==> config.mk <==
export PLATFORM = asap7
export DESIGN_NAME = write_back_stage_flat
export DESIGN_NICKNAME = d
export VERILOG_FILES = /design/src/rtl/write_back_stage_if.sv /design/src/rtl/write_back_stage.sv /design/src/flat_wrapper.sv
export SDC_FILE = /design/constraint.sdc
export NUM_CORES = 1
export LEC_CHECK = 0
export ABC_AREA = 1
export BUFFER_PORTS_ARGS = -buffer_cell BUFx3_ASAP7_75t_R
export CORE_AREA = 1 1 15.3 15.5
export CORNER = BC
export CTS_CLUSTER_SIZE = 16
export DETAILED_ROUTE_END_ITERATION = 12
export DIE_AREA = 0 0 16.3 16.5
export PLACE_DENSITY = 0.58
export RECOVER_POWER = 50
export SLEW_MARGIN = 10
export SYNTH_ARGS = -nofsm -noshare
export SYNTH_HDL_FRONTEND = slang
export SYNTH_SLANG_ARGS = --single-unit
export TNS_END_PERCENT = 20
==> constraint.sdc <==
# times in ps, capacitances in fF
create_clock -name clk -period 260 [get_ports clk]
set_input_delay 39 -clock clk [delete_from_list [all_inputs] [get_ports clk]]
set_output_delay 39 -clock clk [all_outputs]
set_load 1 [all_outputs]
==> src/rtl/write_back_stage_if.sv <==
// MEM/WB boundary bundle: MEM-stage instruction and data-memory response in,
// register-file write port and upstream stall out.
interface write_back_stage_if #(
  parameter int DATA_W     = 32,
  parameter int REG_ADDR_W = 5
);
  logic                  mem_valid;
  logic [1:0]            mem_wb_control;
  logic [REG_ADDR_W-1:0] mem_rw;
  logic [DATA_W-1:0]     mem_alu_result;
  logic [DATA_W-1:0]     mem_rdata;
  logic                  mem_rdata_valid;
  logic                  flush;
  logic                  stall_req;
  logic                  reg_write;
  logic [REG_ADDR_W-1:0] rw;
  logic [DATA_W-1:0]     busw;

  modport master (
    output mem_valid, mem_wb_control, mem_rw, mem_alu_result,
           mem_rdata, mem_rdata_valid, flush,
    input  stall_req, reg_write, rw, busw
  );

  modport slave (
    input  mem_valid, mem_wb_control, mem_rw, mem_alu_result,
           mem_rdata, mem_rdata_valid, flush,
    output stall_req, reg_write, rw, busw
  );
endinterface

==> src/rtl/write_back_stage.sv <==
// MEM/WB register and write-back sequencer: ALU results write after one cycle,
// loads wait for the memory response (with timeout). Define WB_FWD_EN for forwarding taps.
module write_back_stage #(
  parameter int DATA_W     = 32,
  parameter int REG_ADDR_W = 5,
  parameter int LOAD_TMO   = 16,
  parameter int CNT_W      = 32
) (
  input  logic                  clk,
  input  logic                  rst_n,
  write_back_stage_if.slave     wb,
  output logic                  load_err,
  output logic [CNT_W-1:0]      commit_cnt
`ifdef WB_FWD_EN
  ,
  output logic                  fwd_valid,
  output logic [REG_ADDR_W-1:0] fwd_rw,
  output logic [DATA_W-1:0]     fwd_data,
  output logic                  pend_load,
  output logic [REG_ADDR_W-1:0] pend_rw
`endif
);

  localparam int TMO_W = $clog2(LOAD_TMO + 1);
  localparam logic [TMO_W-1:0] TMO_LAST = TMO_W'(LOAD_TMO - 1);

  typedef enum logic {IDLE = 1'b0, WAIT_MEM = 1'b1} state_t;

  state_t                state_p1, state_d;
  logic [TMO_W-1:0]      tmo_p1;
  logic                  we_lat_p1;
  logic [REG_ADDR_W-1:0] rw_lat_p1;
  logic                  reg_write_p1;
  logic [REG_ADDR_W-1:0] rw_p1;
  logic [DATA_W-1:0]     busw_p1;

  logic cap_alu, cap_load, load_done, tmo_hit;

  always_comb begin
    state_d   = state_p1;
    cap_alu   = 1'b0;
    cap_load  = 1'b0;
    load_done = 1'b0;
    tmo_hit   = 1'b0;
    case (state_p1)
      IDLE: begin
        if (wb.mem_valid && !wb.flush) begin
          if (wb.mem_wb_control[0]) begin
            cap_load = 1'b1;
            state_d  = WAIT_MEM;
          end else begin
            cap_alu = 1'b1;
          end
        end
      end
      WAIT_MEM: begin
        // flush beats a same-cycle response; the response beats the timeout
        if (wb.flush) begin
          state_d = IDLE;
        end else if (wb.mem_rdata_valid) begin
          load_done = 1'b1;
          state_d   = IDLE;
        end else if (tmo_p1 == TMO_LAST) begin
          tmo_hit = 1'b1;
          state_d = IDLE;
        end
      end
      default: state_d = IDLE;
    endcase
  end

  // write-back register stage
  always_ff @(posedge clk) begin
    if (!rst_n) begin
      state_p1     <= IDLE;
      tmo_p1       <= '0;
      we_lat_p1    <= 1'b0;
      rw_lat_p1    <= '0;
      reg_write_p1 <= 1'b0;
      rw_p1        <= '0;
      busw_p1      <= '0;
      load_err     <= 1'b0;
      commit_cnt   <= '0;
    end else begin
      state_p1     <= state_d;
      reg_write_p1 <= 1'b0;
      if (cap_alu) begin
        reg_write_p1 <= wb.mem_wb_control[1] && (wb.mem_rw != '0);
        rw_p1        <= wb.mem_rw;
        busw_p1      <= wb.mem_alu_result;
        commit_cnt   <= commit_cnt + CNT_W'(1);
      end
      if (cap_load) begin
        we_lat_p1 <= wb.mem_wb_control[1];
        rw_lat_p1 <= wb.mem_rw;
        tmo_p1    <= '0;
      end else if (state_p1 == WAIT_MEM && !load_done && !tmo_hit && !wb.flush) begin
        tmo_p1 <= tmo_p1 + TMO_W'(1);
      end
      if (load_done) begin
        reg_write_p1 <= we_lat_p1 && (rw_lat_p1 != '0);
        rw_p1        <= rw_lat_p1;
        busw_p1      <= wb.mem_rdata;
        commit_cnt   <= commit_cnt + CNT_W'(1);
      end
      if (tmo_hit) begin
        load_err <= 1'b1;
      end
    end
  end

  assign wb.stall_req = (state_p1 == WAIT_MEM);
  assign wb.reg_write = reg_write_p1;
  assign wb.rw        = rw_p1;
  assign wb.busw      = busw_p1;

`ifdef WB_FWD_EN
  assign fwd_valid = reg_write_p1;
  assign fwd_rw    = rw_p1;
  assign fwd_data  = busw_p1;
  assign pend_load = (state_p1 == WAIT_MEM) && we_lat_p1;
  assign pend_rw   = rw_lat_p1;
`endif

endmodule

==> src/flat_wrapper.sv <==
// flat-port wrapper written by rule: the top's interface ports become plain ports
module write_back_stage_flat 
#(
  parameter int DATA_W     = 32,
  parameter int REG_ADDR_W = 5,
  parameter int LOAD_TMO   = 16,
  parameter int CNT_W      = 32
)
  (clk, rst_n, load_err, commit_cnt, wb_mem_valid, wb_mem_wb_control, wb_mem_rw, wb_mem_alu_result, wb_mem_rdata, wb_mem_rdata_valid, wb_flush, wb_stall_req, wb_reg_write, wb_rw, wb_busw);
  write_back_stage_if #(.DATA_W(DATA_W), .REG_ADDR_W(REG_ADDR_W)) wb_i ();
  input  logic clk;
  input  logic rst_n;
  output logic load_err;
  output logic [CNT_W-1:0] commit_cnt;
  input wire logic [$bits(wb_i.mem_valid)-1:0] wb_mem_valid;
  input wire logic [$bits(wb_i.mem_wb_control)-1:0] wb_mem_wb_control;
  input wire logic [$bits(wb_i.mem_rw)-1:0] wb_mem_rw;
  input wire logic [$bits(wb_i.mem_alu_result)-1:0] wb_mem_alu_result;
  input wire logic [$bits(wb_i.mem_rdata)-1:0] wb_mem_rdata;
  input wire logic [$bits(wb_i.mem_rdata_valid)-1:0] wb_mem_rdata_valid;
  input wire logic [$bits(wb_i.flush)-1:0] wb_flush;
  output wire logic [$bits(wb_i.stall_req)-1:0] wb_stall_req;
  output wire logic [$bits(wb_i.reg_write)-1:0] wb_reg_write;
  output wire logic [$bits(wb_i.rw)-1:0] wb_rw;
  output wire logic [$bits(wb_i.busw)-1:0] wb_busw;
  assign wb_i.mem_valid = wb_mem_valid;
  assign wb_i.mem_wb_control = wb_mem_wb_control;
  assign wb_i.mem_rw = wb_mem_rw;
  assign wb_i.mem_alu_result = wb_mem_alu_result;
  assign wb_i.mem_rdata = wb_mem_rdata;
  assign wb_i.mem_rdata_valid = wb_mem_rdata_valid;
  assign wb_i.flush = wb_flush;
  assign wb_stall_req = wb_i.stall_req;
  assign wb_reg_write = wb_i.reg_write;
  assign wb_rw = wb_i.rw;
  assign wb_busw = wb_i.busw;
  write_back_stage #(.DATA_W(DATA_W), .REG_ADDR_W(REG_ADDR_W), .LOAD_TMO(LOAD_TMO), .CNT_W(CNT_W)) u_core (.clk(clk), .rst_n(rst_n), .wb(wb_i), .load_err(load_err), .commit_cnt(commit_cnt));
endmodule
; ---- Word level (Yosys, flattened, before mapping)
; Index checks and enable logic that the tools add are counted.
[word_totals]
input_bits = 76
ff_bits = 83
word_cells = 52
output_inout_bits = 72
[op_classes]
add_sub_neg = 2
eq_ne = 1
n_bitwise = 2
reduce_logical = 13
muxes = 25
[ops]
columns = operator, count
row1 = $mux W32, 4
row2 = $add A32 B1 Y32 const B, 1
row3 = $mux W1, 18
row4 = $mux W5, 2
row5 = $reduce_bool A5 Y1, 2
row6 = $logic_and A1 B1 Y1, 6
row7 = $add A5 B1 Y5 const B, 1
row8 = $eq A5 B4 Y1 const B, 1
row9 = $logic_not A1 Y1, 3
row10 = $not A1 Y1, 2
row11 = $pmux W1 S2, 1
row12 = $reduce_bool A2 Y1, 1
row13 = $reduce_or A2 Y1, 1

; ---- Logic depth before layout (Yosys ltp)
; Gate-level depths: netlist of the first run.
[depth]
depth_word = 8
ltp_mapped = 9
ltp_nobuf = 8

; ---- Least setup slack after synthesis of the first run
; Ideal clock, no wire load.
[synth_timing]
path_type = register -> register
from = register u_core.state_p1 (netlist: u_core.wb.stall_req)
to = register u_core.commit_cnt[9]
setup_ps = 15.1
n_path_buf = 1
required_time_ps = 244.9
path_slack_ps = 65.0
period_less_slack_ps = 195.0
path_stages_with_launch = 9
arrival_ps = 180.0
cell_sequence = DFFHQNx1 > NOR2x2 > NAND2x2 > OAI21x1 > BUFx6f > NAND2x1 > NOR2x1 > AOI21x1 > OA21x2
[synth_between]
elab_chain_cells = 2
word_cells_on_any_way = 4
cone_classes = mux: 3 / reduce/logical: 1
[synth_rtl]
columns = item, line_no
row1 = from (decl), write_back_stage.sv:29  ; state_t state_p1, state_d;
row2 = from (signal assigned), write_back_stage.sv:85  ; state_p1 <= state_d;
row3 = $mux W1, write_back_stage.sv:45  ; case (state_p1)
row4 = $mux W32 / $reduce_bool A2 Y1 (equally long branches), -
row5 = to (signal assigned), write_back_stage.sv:91  ; commit_cnt <= commit_cnt + CNT_W'(1);
row6 = to (signal assigned), write_back_stage.sv:104  ; commit_cnt <= commit_cnt + CNT_W'(1);
row7 = to (decl), write_back_stage.sv:13  ; output logic [CNT_W-1:0] commit_cnt
; Several ways; a longest one is shown, not always the timed one.
; A chain may end at the register's enable or synchronous reset.

; ---- Final worst setup path of the first run
[layout_timing]
from = register u_core.state_p1 (netlist: u_core.wb.stall_req)
to = register u_core.busw_p1[26] (netlist: u_core.wb.busw[26])
[layout_between]
elab_chain_cells = 2
word_cells_on_any_way = 4
cone_classes = mux: 3 / reduce/logical: 1
[layout_rtl]
columns = item, line_no
row1 = $mux W1, write_back_stage.sv:45
row2 = $mux W32 / $reduce_bool A2 Y1 (equally long branches), -
row3 = to (signal assigned), write_back_stage.sv:90  ; busw_p1 <= wb.mem_alu_result;
row4 = to (signal assigned), write_back_stage.sv:103  ; busw_p1 <= wb.mem_rdata;
row5 = to (decl), write_back_stage.sv:35  ; logic [DATA_W-1:0] busw_p1;
; Several ways; a longest one is shown, not always the timed one.

==> reports/metrics.cfg, run 1 <==
[outcome]
outcome=completed

[cells_and_area]
antenna_cells=0
area_delta_synth_final_pct=21.55
fin_nets=832
finish.utilization=0.4200
drive_above_1_share=0.3219
nFillCells=1112

[clock_network]
cts.clk_slew.worst_paths_ps=20
cts.path.max_buffers=2
cts_setup_buffers=0
clock_latency_ps=49
cts_tree=built
cts_sinks=83
htreeDepth=3
cts-buffers-inserted=9
cts_root_buffer=BUFx4
hold_buffers=0
cts_resized=0

[sta]
relSlewSlack=0.2639
fin_tns_setup_ps=0
finalCritPeriodShare=0.9290
setup_viol=0
setup_slack_ps=18.46
finalHoldViolCount=0
worst_pin_slew_ps=235.6
post-route-min-period_ps=241.5
slew_violations=0
finalClockSkew_ps=3.287
max_freq_mhz=4140
rsz0062_at_grt=no

[routing]
drt_first_pass_iters=3
wl_per_cell_um=1.731
drc=0
ant_nets=0
wl_um=1501
vias_per_cell=6.068
vias=5261
first_iter_violations=92

[die]
core_area_um2=204.0
die_area_um2=269.0
ios=148
dieHeight_um=16.50
num_rows=53
initial_core_util=0.3456
die_x_um=16.30

[worst_setup_path]
cp_max_fo=75
worstSetupStartpointType=flip-flop
critPathSlowestCell=DFFHQNx1
path_buf_inv=1
worst-path-stages=5
rr_worst_depth=5
crit_required_ps=296
r2r_setup_slack_ps=18
cp_slowest_stage_delay_ps=51
cp_top_family=compound AO/OA/AOI/OAI gates
cp.arrival_ps=278
cp_cell_sequence=NOR2x2 > NAND2x2 > BUFx3 > OA21x2 > AOI21x1
critical_path_class=reg -> reg
worst_setup_path_end_kind=flip-flop

[power_and_ir_drop]
ir_drop_mv=4.599
sw_frac_of_total=0.2620
intPower_mw=0.7482
p_leak_nw=49.18
combPwrFrac=0.157
p_clk_frac=0.340
seq_power_share=0.503
p_sw_mw=0.2657
power_density_nw_per_um2=11830

[synth]
postSynthCellCount=623
synth_area_um2=70.49
avgSynthCellArea_um2=0.1132
synth-seq-cells=83
synth_warnings=1
postSynth.asyncResetShare=0
synth_top_area_frac=0.3433
synth_cell_type_count=30
syn_nets=699
synth_top_cell_by_area=DFFHQNx1
synth_area_leaders=DFFHQNx1 34%, NAND2x1 11%, INVx1 7.9%
ys_seq_area_frac=0.3433
synthFlopType=DFFHQNx1

[global_route]
grt_max_degree=76
grt_pass1_wl_um=2401
grt_pass1_vias=5324
track_usage=0.06912
grt.overflow.total=0

[min_path]
min_path_cells=3
hold_path.class=in -> reg

[placed_design]
io_buffers=147
place.gp.congestion=0.5513
dp_slack_ps=34.07
dp_hpwl_um=1197

[job]
max-cap-violations=0

-- registers in the layout, summed over array words and instances (netlist names) --
signal and count:
u_core.commit_cnt 32, u_core.load_err 1, u_core.rw_lat_p1 5, u_core.tmo_p1 5, u_core.wb.busw 32, u_core.wb.reg_write 1, u_core.wb.rw 5, u_core.wb.stall_req 1
u_core.we_lat_p1 1
-- logic make-up (layout without fill, tap and decap cells) --
family	count (synthesis)	after routing	share of synthesized area
flops	83	83	0.3433
buf+inv	161	299	0.1160
simple gates	206	206	0.2798
xor+xnor	1	1	0.002275
compound gates	172	172	0.2585
-- cell type report --
| class | instances | area, µm² | share of cell area |
|---|---|---|---|
| Timing Repair Buffer | 153 | 12.63 | 0.1474 |
| Clock inverter | 4 | 0.3499 | 0.004084 |
| Clock buffer | 12 | 1.589 | 0.01855 |
| Sequential cell | 83 | 24.20 | 0.2825 |
| Multi-Input combinational cell | 379 | 38.11 | 0.4448 |
| Tap cell | 106 | 3.091 | 0.03607 |
| Inverter | 130 | 5.715 | 0.06670 |
-- worst min-delay path, cell delays in order --
cell	delay (ps)
BUFx3	11
NAND3x1	10
AOI21x1	8
-- path summary, 6_finish.rpt --
check / from / end
worst max-delay path: u_core.wb.stall_req$_SDFF_PN0_ / u_core.wb.busw[26]$_SDFFE_PN0P_
worst min-delay path: wb_mem_wb_control[1] / u_core.wb.reg_write$_SDFF_PN0_
worst max register to register: u_core.wb.stall_req$_SDFF_PN0_ / u_core.wb.busw[26]$_SDFFE_PN0P_
worst min register to register: u_core.commit_cnt[15]$_SDFFE_PN0P_ / u_core.commit_cnt[15]$_SDFFE_PN0P_
-- routing by layer --
layer | vias up | global-route usage | wire [µm]
M3 | 252 | 0.1432 | 736
M5 | 2 | 0.02585 | 101
M2 | 2680 | 0.1399 | 537
M7 | - | 0 | 0
M1 | 2214 | - | -
M4 | 113 | 0.02799 | 125
M6 | 0 | 0 | 0
-- synth_stat cells, types with 4 or more instances --
| master | instances |
|---|---|
| AND3x1 | 15 |
| DFFHQNx1 | 83 |
| NOR3x1 | 9 |
| AND4x1 | 5 |
| AO21x1 | 42 |
| AND2x2 | 6 |
| OAI21x1 | 23 |
| INVx1 | 128 |
| NOR2x1 | 61 |
| AOI21x1 | 46 |
| OR4x1 | 4 |
| BUFx2 | 26 |
| OA21x2 | 50 |
| OA211x2 | 9 |
| NAND2x1 | 90 |
-- layout by cell type (no fill, tap or decap) --
| master | n |
|---|---|
| INVx3 | 2 |
| INVx2 | 2 |
| BUFx6f | 3 |
| OA211x2 | 9 |
| AOI21x1 | 46 |
| OR5x1 | 1 |
| NAND2x1 | 90 |
| INVx1 | 128 |
| XOR2x2 | 1 |
| OR4x1 | 4 |
| OR2x2 | 2 |
| AND2x2 | 6 |
| NAND3x1 | 3 |
| INVx5 | 2 |
| BUFx24 | 1 |
| AO21x1 | 42 |
| AND5x1 | 1 |
| AND4x1 | 5 |
| OA21x2 | 50 |
| BUFx4f | 2 |
| DFFHQNx1 | 83 |
| NOR3x1 | 9 |
| OR3x1 | 3 |
| NAND2x2 | 3 |
| NOR2x2 | 1 |
| AOI211x1 | 2 |
| AND3x1 | 15 |
| BUFx2 | 64 |
| NAND3x2 | 2 |
| OAI21x1 | 23 |
| NOR2x1 | 61 |
| BUFx4 | 9 |
| BUFx3 | 86 |
-- power groups by stage --
| stage | logic [mW] | registers [mW] | clock network, mW |
|---|---|---|---|
| finish | 0.159 | 0.510 | 0.345 |
| CTS | 0.166 | 0.510 | 0.353 |
| detailed placement | 0.166 | 0.529 | 0 |
| global route | 0.167 | 0.510 | 0.365 |
| global placement | 0.165 | 0.529 | 0 |
| floorplan | 0.0993 | 0.528 | 0 |
-- stage by stage --
| step | instances | power, mW | hold slack [ps] | cell area [µm²] |
|---|---|---|---|---|
| floorplan | 623 | 0.6270 | 41.51 | 70.49 |
| global placement | 851 | 0.6936 | 43.25 | 84.74 |
| detailed placement | 851 | 0.6947 | 43.34 | 84.74 |
| CTS | 867 | 1.029 | 4.407 | 86.68 |
| global route | 867 | 1.042 | 4.577 | 85.69 |
| finish | 867 | 1.014 | 7.070 | 85.69 |
(Power assumes the default switching activity.)
==> run 2, diff against run 1 <==
--- a/config.mk
+++ b/config.mk
@@ -7,12 +7,13 @@
 export LEC_CHECK = 0
 export ABC_AREA = 1
 export BUFFER_PORTS_ARGS = -buffer_cell BUFx3_ASAP7_75t_R
-export CORE_AREA = 1 1 15.3 15.5
+export CORE_AREA = 1 1 12.6 12.8
 export CORNER = BC
 export CTS_CLUSTER_SIZE = 16
 export DETAILED_ROUTE_END_ITERATION = 12
-export DIE_AREA = 0 0 16.3 16.5
-export PLACE_DENSITY = 0.58
+export DIE_AREA = 0 0 13.6 13.8
+export GPL_TIMING_DRIVEN = 1
+export PLACE_DENSITY = 0.81
 export RECOVER_POWER = 50
 export SLEW_MARGIN = 10
 export SYNTH_ARGS = -nofsm -noshare
==> run 2 against run 1 <==
Sequential share of layout area rose by 0.27 points. Sequential cell count stayed put. Clock skew is essentially flat. Utilization is 21 points higher. Power shrank 4.4%. Die area is 30% lower. Maximum frequency up 3.9%. Critical endpoint is now u_core.commit_cnt[28]$_SDFFE_PN0P_.
==> reports/metrics.cfg, run 2 (same netlist as run 1, synthesis figures left out) <==
[cells_and_area]
drive_above_1_share=0.3228  ; was 0.3219
area_delta_synth_final_pct=20.39  ; was 21.55%
final_cell_mix=128 x INVx1, 90 x NAND2x1, 87 x BUFx3  ; was 128 x INVx1, 90 x NAND2x1, 86 x BUFx3
regArea_um2=24.20  ; unchanged
multi_input_area_um2=38.11  ; unchanged
nFillCells=765  ; was 1112
antenna_cells=0  ; unchanged
mostFrequentLayoutCell=INVx1  ; unchanged
fin_nets=833  ; was 832

[worst_setup_path]
cp_slowest_stage_delay_ps=53  ; was 51 ps
crit_required_ps=300  ; was 296 ps
critPathSlowestCell=DFFHQNx1  ; unchanged
cp_top_family=simple AND/OR/NAND/NOR gates  ; was compound AO/OA/AOI/OAI gates
worstSetupStartpointType=flip-flop  ; unchanged
rr_worst_depth=8  ; was 5
worst_setup_path_end_kind=flip-flop  ; unchanged
worst-path-stages=8  ; was 5
critPathMostFrequentCell=NOR2x1
critical_path_class=reg -> reg  ; unchanged
cp_cell_sequence=NOR2x2 > NAND2x2 > OAI21x1 > INVx2 > NOR2x1 > NAND2x1 > NOR3x1 > NOR2x1  ; was NOR2x2 > NAND2x2 > BUFx3 > OA21x2 > AOI21x1
path_buf_inv=1  ; unchanged
cp_max_fo=23  ; was 75
cp.arrival_ps=273  ; was 278 ps

[placed_design]
dp_hpwl_um=1134  ; was 1197 µm
io_buffers=147  ; unchanged
place.gp.congestion=0.5396  ; was 0.5513
dp_slack_ps=27.40  ; was 34.07 ps

[sta]
finalCritPeriodShare=0.8946  ; was 0.9290
worst_pin_slew_ps=174.7  ; was 235.6 ps
setup_slack_ps=27.41  ; was 18.46 ps
max_freq_mhz=4299  ; was 4140 MHz
relSlewSlack=0.4540  ; was 0.2639
setup_viol=0  ; unchanged
fin_tns_setup_ps=0  ; unchanged
slew_violations=0  ; unchanged
finalHoldViolCount=0  ; unchanged
post-route-min-period_ps=232.6  ; was 241.5 ps
rsz0062_at_grt=no  ; unchanged
finalClockSkew_ps=3.238  ; was 3.287 ps

[clock_network]
cts.path.max_buffers=2  ; unchanged
cts_root_buffer=BUFx4  ; unchanged
cts_sinks=83  ; unchanged
clock_latency_ps=49  ; about the same
cts-buffers-inserted=9  ; unchanged
cts.clk_slew.worst_paths_ps=20  ; about the same
cts_resized=0  ; unchanged
cts_setup_buffers=0  ; unchanged
hold_buffers=0  ; unchanged
cts_tree=built  ; unchanged
htreeDepth=3  ; unchanged

[outcome]
outcome=completed  ; unchanged

[global_route]
grt_pass1_vias=5222  ; was 5324
track_usage=0.09463  ; was 0.06912
grt_max_degree=76  ; unchanged
grt.overflow.total=0  ; unchanged
grt_pass1_wl_um=2309  ; was 2401 µm

[routing]
drc=0  ; unchanged
ant_nets=0  ; unchanged
vias=5300  ; was 5261
drt_first_pass_iters=3  ; unchanged
wl_um=1419  ; was 1501 µm
vias_per_cell=6.250  ; was 6.068
wl_per_cell_um=1.673  ; was 1.731 µm
first_iter_violations=111  ; was 92

[job]
max-cap-violations=0  ; unchanged

[min_path]
hold_path.class=in -> reg  ; unchanged
min_path_cells=3  ; unchanged

[die]
die_x_um=13.60  ; was 16.30 µm
core_area_um2=134.2  ; was 204.0 µm²
die_area_um2=187.7  ; was 269.0 µm²
dieHeight_um=13.80  ; was 16.50 µm
num_rows=43  ; was 53
ios=148  ; unchanged
initial_core_util=0.5254  ; was 0.3456

[power_and_ir_drop]
ir_drop_mv=4.028  ; was 4.599 mV
p_leak_nw=48.99  ; was 49.18 nW
power_density_nw_per_um2=11420  ; was 11830 nW/µm²

[run 2: cell type report]
class	count	area share
multi-input cells	379	0.4491
flip-flops and latches	83	0.2852
repair buffers	154	0.1498
inverters	130	0.06734
well taps	86	0.02955
clock buffers	10	0.01357
clock inverters	6	0.005497
[run 2: worst paths after layout]
check / from / endpoint / slack [ps]
max: u_core.wb.stall_req$_SDFF_PN0_ / u_core.commit_cnt[28]$_SDFFE_PN0P_ / 27
min: wb_mem_wb_control[1] / u_core.wb.reg_write$_SDFF_PN0_ / 6
max reg2reg: u_core.wb.stall_req$_SDFF_PN0_ / u_core.commit_cnt[28]$_SDFFE_PN0P_ / 27
min reg2reg: u_core.commit_cnt[15]$_SDFFE_PN0P_ / u_core.commit_cnt[15]$_SDFFE_PN0P_ / 43
[run 2: metrics by stage]
stage / total power [mW] / util / cell area, µm² / std cells / hold slack (ps)
after detailed placement: 0.6936 / 0.6275 / 84.18 / 832 / 43.64
after global routing: 0.9969 / 0.6326 / 84.87 / 848 / 2.745
after global placement: 0.6917 / 0.6275 / 84.18 / 832 / 42.94
final: 0.9695 / 0.6326 / 84.87 / 848 / 6.285
after floorplan: 0.6270 / - / 70.49 / 623 / 41.51
after CTS: 0.9789 / 0.6395 / 85.80 / 848 / 5.889
[run 2: power breakdown]
part / switching (mW) / internal, mW / total, mW
Combinational: 0.0727 / 0.0855 / 0.158
Sequential: 0.00993 / 0.500 / 0.510
Clock: 0.179 / 0.122 / 0.301
Total: 0.262 / 0.707 / 0.969
[run 2: worst reg2reg max path, delay by kind of cell (launching register included)]
kind	cells	stage delay (ps)
buffers and inverters	1	42
AO/OA/AOI/OAI	1	27
AND/OR/NAND/NOR	6	103
flip-flops	1	52
[run 2: per-layer routing]
| metal | vias to the layer above | part of all wire | routed length, µm | GRT usage |
|---|---|---|---|---|
| M4 | 105 | 0.094 | 134 | 0.04142 |
| M7 | - | 0 | 0 | 0 |
| M3 | 283 | 0.50 | 714 | 0.1962 |
| M5 | 0 | 0.058 | 83 | 0.03665 |
| M1 | 2216 | - | - | - |
| M2 | 2696 | 0.34 | 487 | 0.1881 |
| M6 | 0 | 0 | 0 | 0 |
==> run 3, diff against run 2 <==
--- a/config.mk
+++ b/config.mk
@@ -7,13 +7,13 @@
 export LEC_CHECK = 0
 export ABC_AREA = 1
 export BUFFER_PORTS_ARGS = -buffer_cell BUFx3_ASAP7_75t_R
-export CORE_AREA = 1 1 12.6 12.8
+export CORE_AREA = 1 1 12.2 12.4
 export CORNER = BC
 export CTS_CLUSTER_SIZE = 16
 export DETAILED_ROUTE_END_ITERATION = 12
-export DIE_AREA = 0 0 13.6 13.8
+export DIE_AREA = 0 0 13.2 13.4
 export GPL_TIMING_DRIVEN = 1
-export PLACE_DENSITY = 0.81
+export PLACE_DENSITY = 0.86
 export RECOVER_POWER = 50
 export SLEW_MARGIN = 10
 export SYNTH_ARGS = -nofsm -noshare
==> constraint.sdc (replaced) <==
# times in ps, capacitances in fF
create_clock -name clk -period 270 [get_ports clk]
set_input_delay 40.5 -clock clk [delete_from_list [all_inputs] [get_ports clk]]
set_output_delay 40.5 -clock clk [all_outputs]
set_load 1 [all_outputs]
==> run 3 against run 2 <==
Register-to-register slack gained 8 ps. Largest cell class unchanged. Sequential power fell by 4%. Non-clock buffer count shrank 1. Final area is essentially flat. Utilization increased by 5.6 points. Sequential share of layout area about the same. Die area fell by 5.8%. Clock skew increased by 0.38 ps. Count of clock-buffer cells in the layout is 6 higher. Worst setup slack gained 7.6 ps.
==> reports/metrics.cfg, run 3 (same netlist as run 1, synthesis figures left out) <==
[cells_and_area]
mostFrequentLayoutCell=INVx1  ; unchanged
antenna_cells=0  ; unchanged
drive_above_1_share=0.3219  ; was 0.3228
area_delta_synth_final_pct=20.33  ; was 20.39%
final_cell_mix=128 x INVx1, 90 x NAND2x1, 87 x BUFx3  ; unchanged
fin_nets=832  ; was 833
nFillCells=684  ; was 765

[placed_design]
io_buffers=147  ; unchanged
dp_hpwl_um=1141  ; was 1134 µm
place.gp.congestion=0.5340  ; was 0.5396
dp_slack_ps=41.74  ; was 27.40 ps

[die]
die_area_um2=176.9  ; was 187.7 µm²
ios=148  ; unchanged
die_x_um=13.20  ; was 13.60 µm
dieHeight_um=13.40  ; was 13.80 µm
core_area_um2=123.1  ; was 134.2 µm²
initial_core_util=0.5725  ; was 0.5254
num_rows=41  ; was 43

[routing]
wl_m2_um=523  ; was 487 µm
wl_um=1435  ; was 1419 µm
first_iter_violations=62  ; was 111
dr_wl_m3_um=710  ; was 714 µm
m4_length_um=107  ; was 134 µm
drt_first_pass_iters=3  ; unchanged
vias_per_cell=6.297  ; was 6.250
drc=0  ; unchanged
ant_nets=0  ; unchanged
vias=5308  ; was 5300
wl_per_cell_um=1.702  ; was 1.673 µm

[worst_setup_path]
worstSetupStartpointType=flip-flop  ; unchanged
worst_r2r_endpoint=u_core.commit_cnt[0]$_SDFFE_PN0P_  ; was u_core.commit_cnt[28]$_SDFFE_PN0P_
crit_required_ps=309  ; was 300 ps
cp_max_fo=32  ; was 23
cp.arrival_ps=274  ; was 273 ps
r2r_setup_slack_ps=35  ; was 27 ps
rr_startpoint=u_core.wb.stall_req$_SDFF_PN0_  ; unchanged
critical_path_class=reg -> reg  ; unchanged
worst_setup_path_end_kind=flip-flop  ; unchanged
rr_worst_depth=7  ; was 8

[min_path]
hold_path.class=in -> reg  ; unchanged
hold_end=u_core.wb.reg_write$_SDFF_PN0_  ; unchanged
hold_start=wb_mem_wb_control[1]  ; unchanged
min_path_cells=3  ; unchanged

[sta]
fin_hold_ws_ps=11.20  ; was 6.285 ps
setup_slack_ps=35.01  ; was 27.41 ps
setup_viol=0  ; unchanged
relSlewSlack=0.3990  ; was 0.4540
finalCritPeriodShare=0.8703  ; was 0.8946
post-route-min-period_ps=235.0  ; was 232.6 ps
finalClockSkew_ps=3.616  ; was 3.238 ps
rsz0062_at_grt=no  ; unchanged
slew_violations=0  ; unchanged
max_freq_mhz=4255  ; was 4299 MHz
worst_pin_slew_ps=192.3  ; was 174.7 ps
finalHoldViolCount=0  ; unchanged
fin_tns_setup_ps=0  ; unchanged

[clock_network]
cts.path.max_buffers=2  ; unchanged
htreeDepth=3  ; unchanged
cts_setup_buffers=0  ; unchanged
cts_root_buffer=BUFx4  ; unchanged
cts-buffers-inserted=9  ; unchanged
clock_latency_ps=48  ; was 49 ps
cts_sinks=83  ; unchanged
cts_tree=built  ; unchanged
cts.clk_slew.worst_paths_ps=18  ; was 20 ps
hold_buffers=0  ; unchanged
cts_resized=0  ; unchanged

[power_and_ir_drop]
ir_drop_mv=7.405  ; was 4.028 mV
p_total_mw=0.9605  ; was 0.9695 mW
power_density_nw_per_um2=11320  ; was 11420 nW/µm²
p_leak_nw=49.02  ; was 48.99 nW

[global_route]
grt_pass1_vias=5349  ; was 5222
grt_pass1_wl_um=2360  ; was 2309 µm
grt_max_degree=76  ; unchanged
track_usage=0.1005  ; was 0.09463
grt.overflow.total=0  ; unchanged

[job]
max-cap-violations=0  ; unchanged

[outcome]
outcome=completed  ; unchanged

## run 3: changes by cell type in the layout (fill, tap and decap cells not counted)
cell	change
BUFx12	+1
BUFx2	+3
BUFx4f	+2
BUFx6f	-1
INVx3	-5
INVx5	-1
## run 3: area by class of cell
cell class	count	area, µm²	share of cell area
multi-input cells	379	38.11	0.4493
flip-flops and latches	83	24.20	0.2853
clock buffers	16	1.837	0.02166
inverters	130	5.715	0.06738
well taps	82	2.391	0.02819
repair buffers	153	12.57	0.1482
## run 3: metal layers
metal | up-vias | track usage | share of wire
M5 | 0 | 0.04241 | 0.065
M2 | 2705 | 0.2057 | 0.36
M6 | 0 | 0 | 0
M1 | 2215 | - | -
M4 | 103 | 0.03206 | 0.075
M7 | - | 0 | 0
M3 | 285 | 0.2104 | 0.49
## run 3: through the flow
step                      area [µm²]    util  std cells
after floorplan                70.49       -        623
after global routing           84.83  0.6888        843
final                          84.83  0.6888        843
after global placement         83.92  0.6815        827
after CTS                      85.76  0.6964        843
after detailed placement       83.92  0.6815        827
## run 3: worst max path at each step
stage	from	cells past startpoint	endpoint
global placement	u_core.wb.stall_req$_SDFF_PN0_	7	u_core.commit_cnt[0]$_SDFFE_PN0P_
finish	u_core.wb.stall_req$_SDFF_PN0_	7	u_core.commit_cnt[0]$_SDFFE_PN0P_
global route	u_core.wb.stall_req$_SDFF_PN0_	7	u_core.commit_cnt[0]$_SDFFE_PN0P_
floorplan	u_core.wb.stall_req$_SDFF_PN0_	8	u_core.commit_cnt[9]$_SDFFE_PN0P_
detailed placement	u_core.wb.stall_req$_SDFF_PN0_	7	u_core.commit_cnt[0]$_SDFFE_PN0P_
CTS	u_core.wb.stall_req$_SDFF_PN0_	9	u_core.commit_cnt[14]$_SDFFE_PN0P_
## run 3: report_power, final
part / internal, mW / total [mW] / switching, mW
logic: 0.0820 / 0.152 / 0.0700
clock network: 0.161 / 0.317 / 0.156
registers: 0.482 / 0.492 / 0.00945
## run 3: worst max-delay path, cell delays in order, from the launching register on
cell      delay, ps
DFFHQNx1         52
NOR2x2           17
NAND2x2          12
OAI21x1          12
BUFx3            35
BUFx6f           35
NAND2x1          21
AND3x1           19
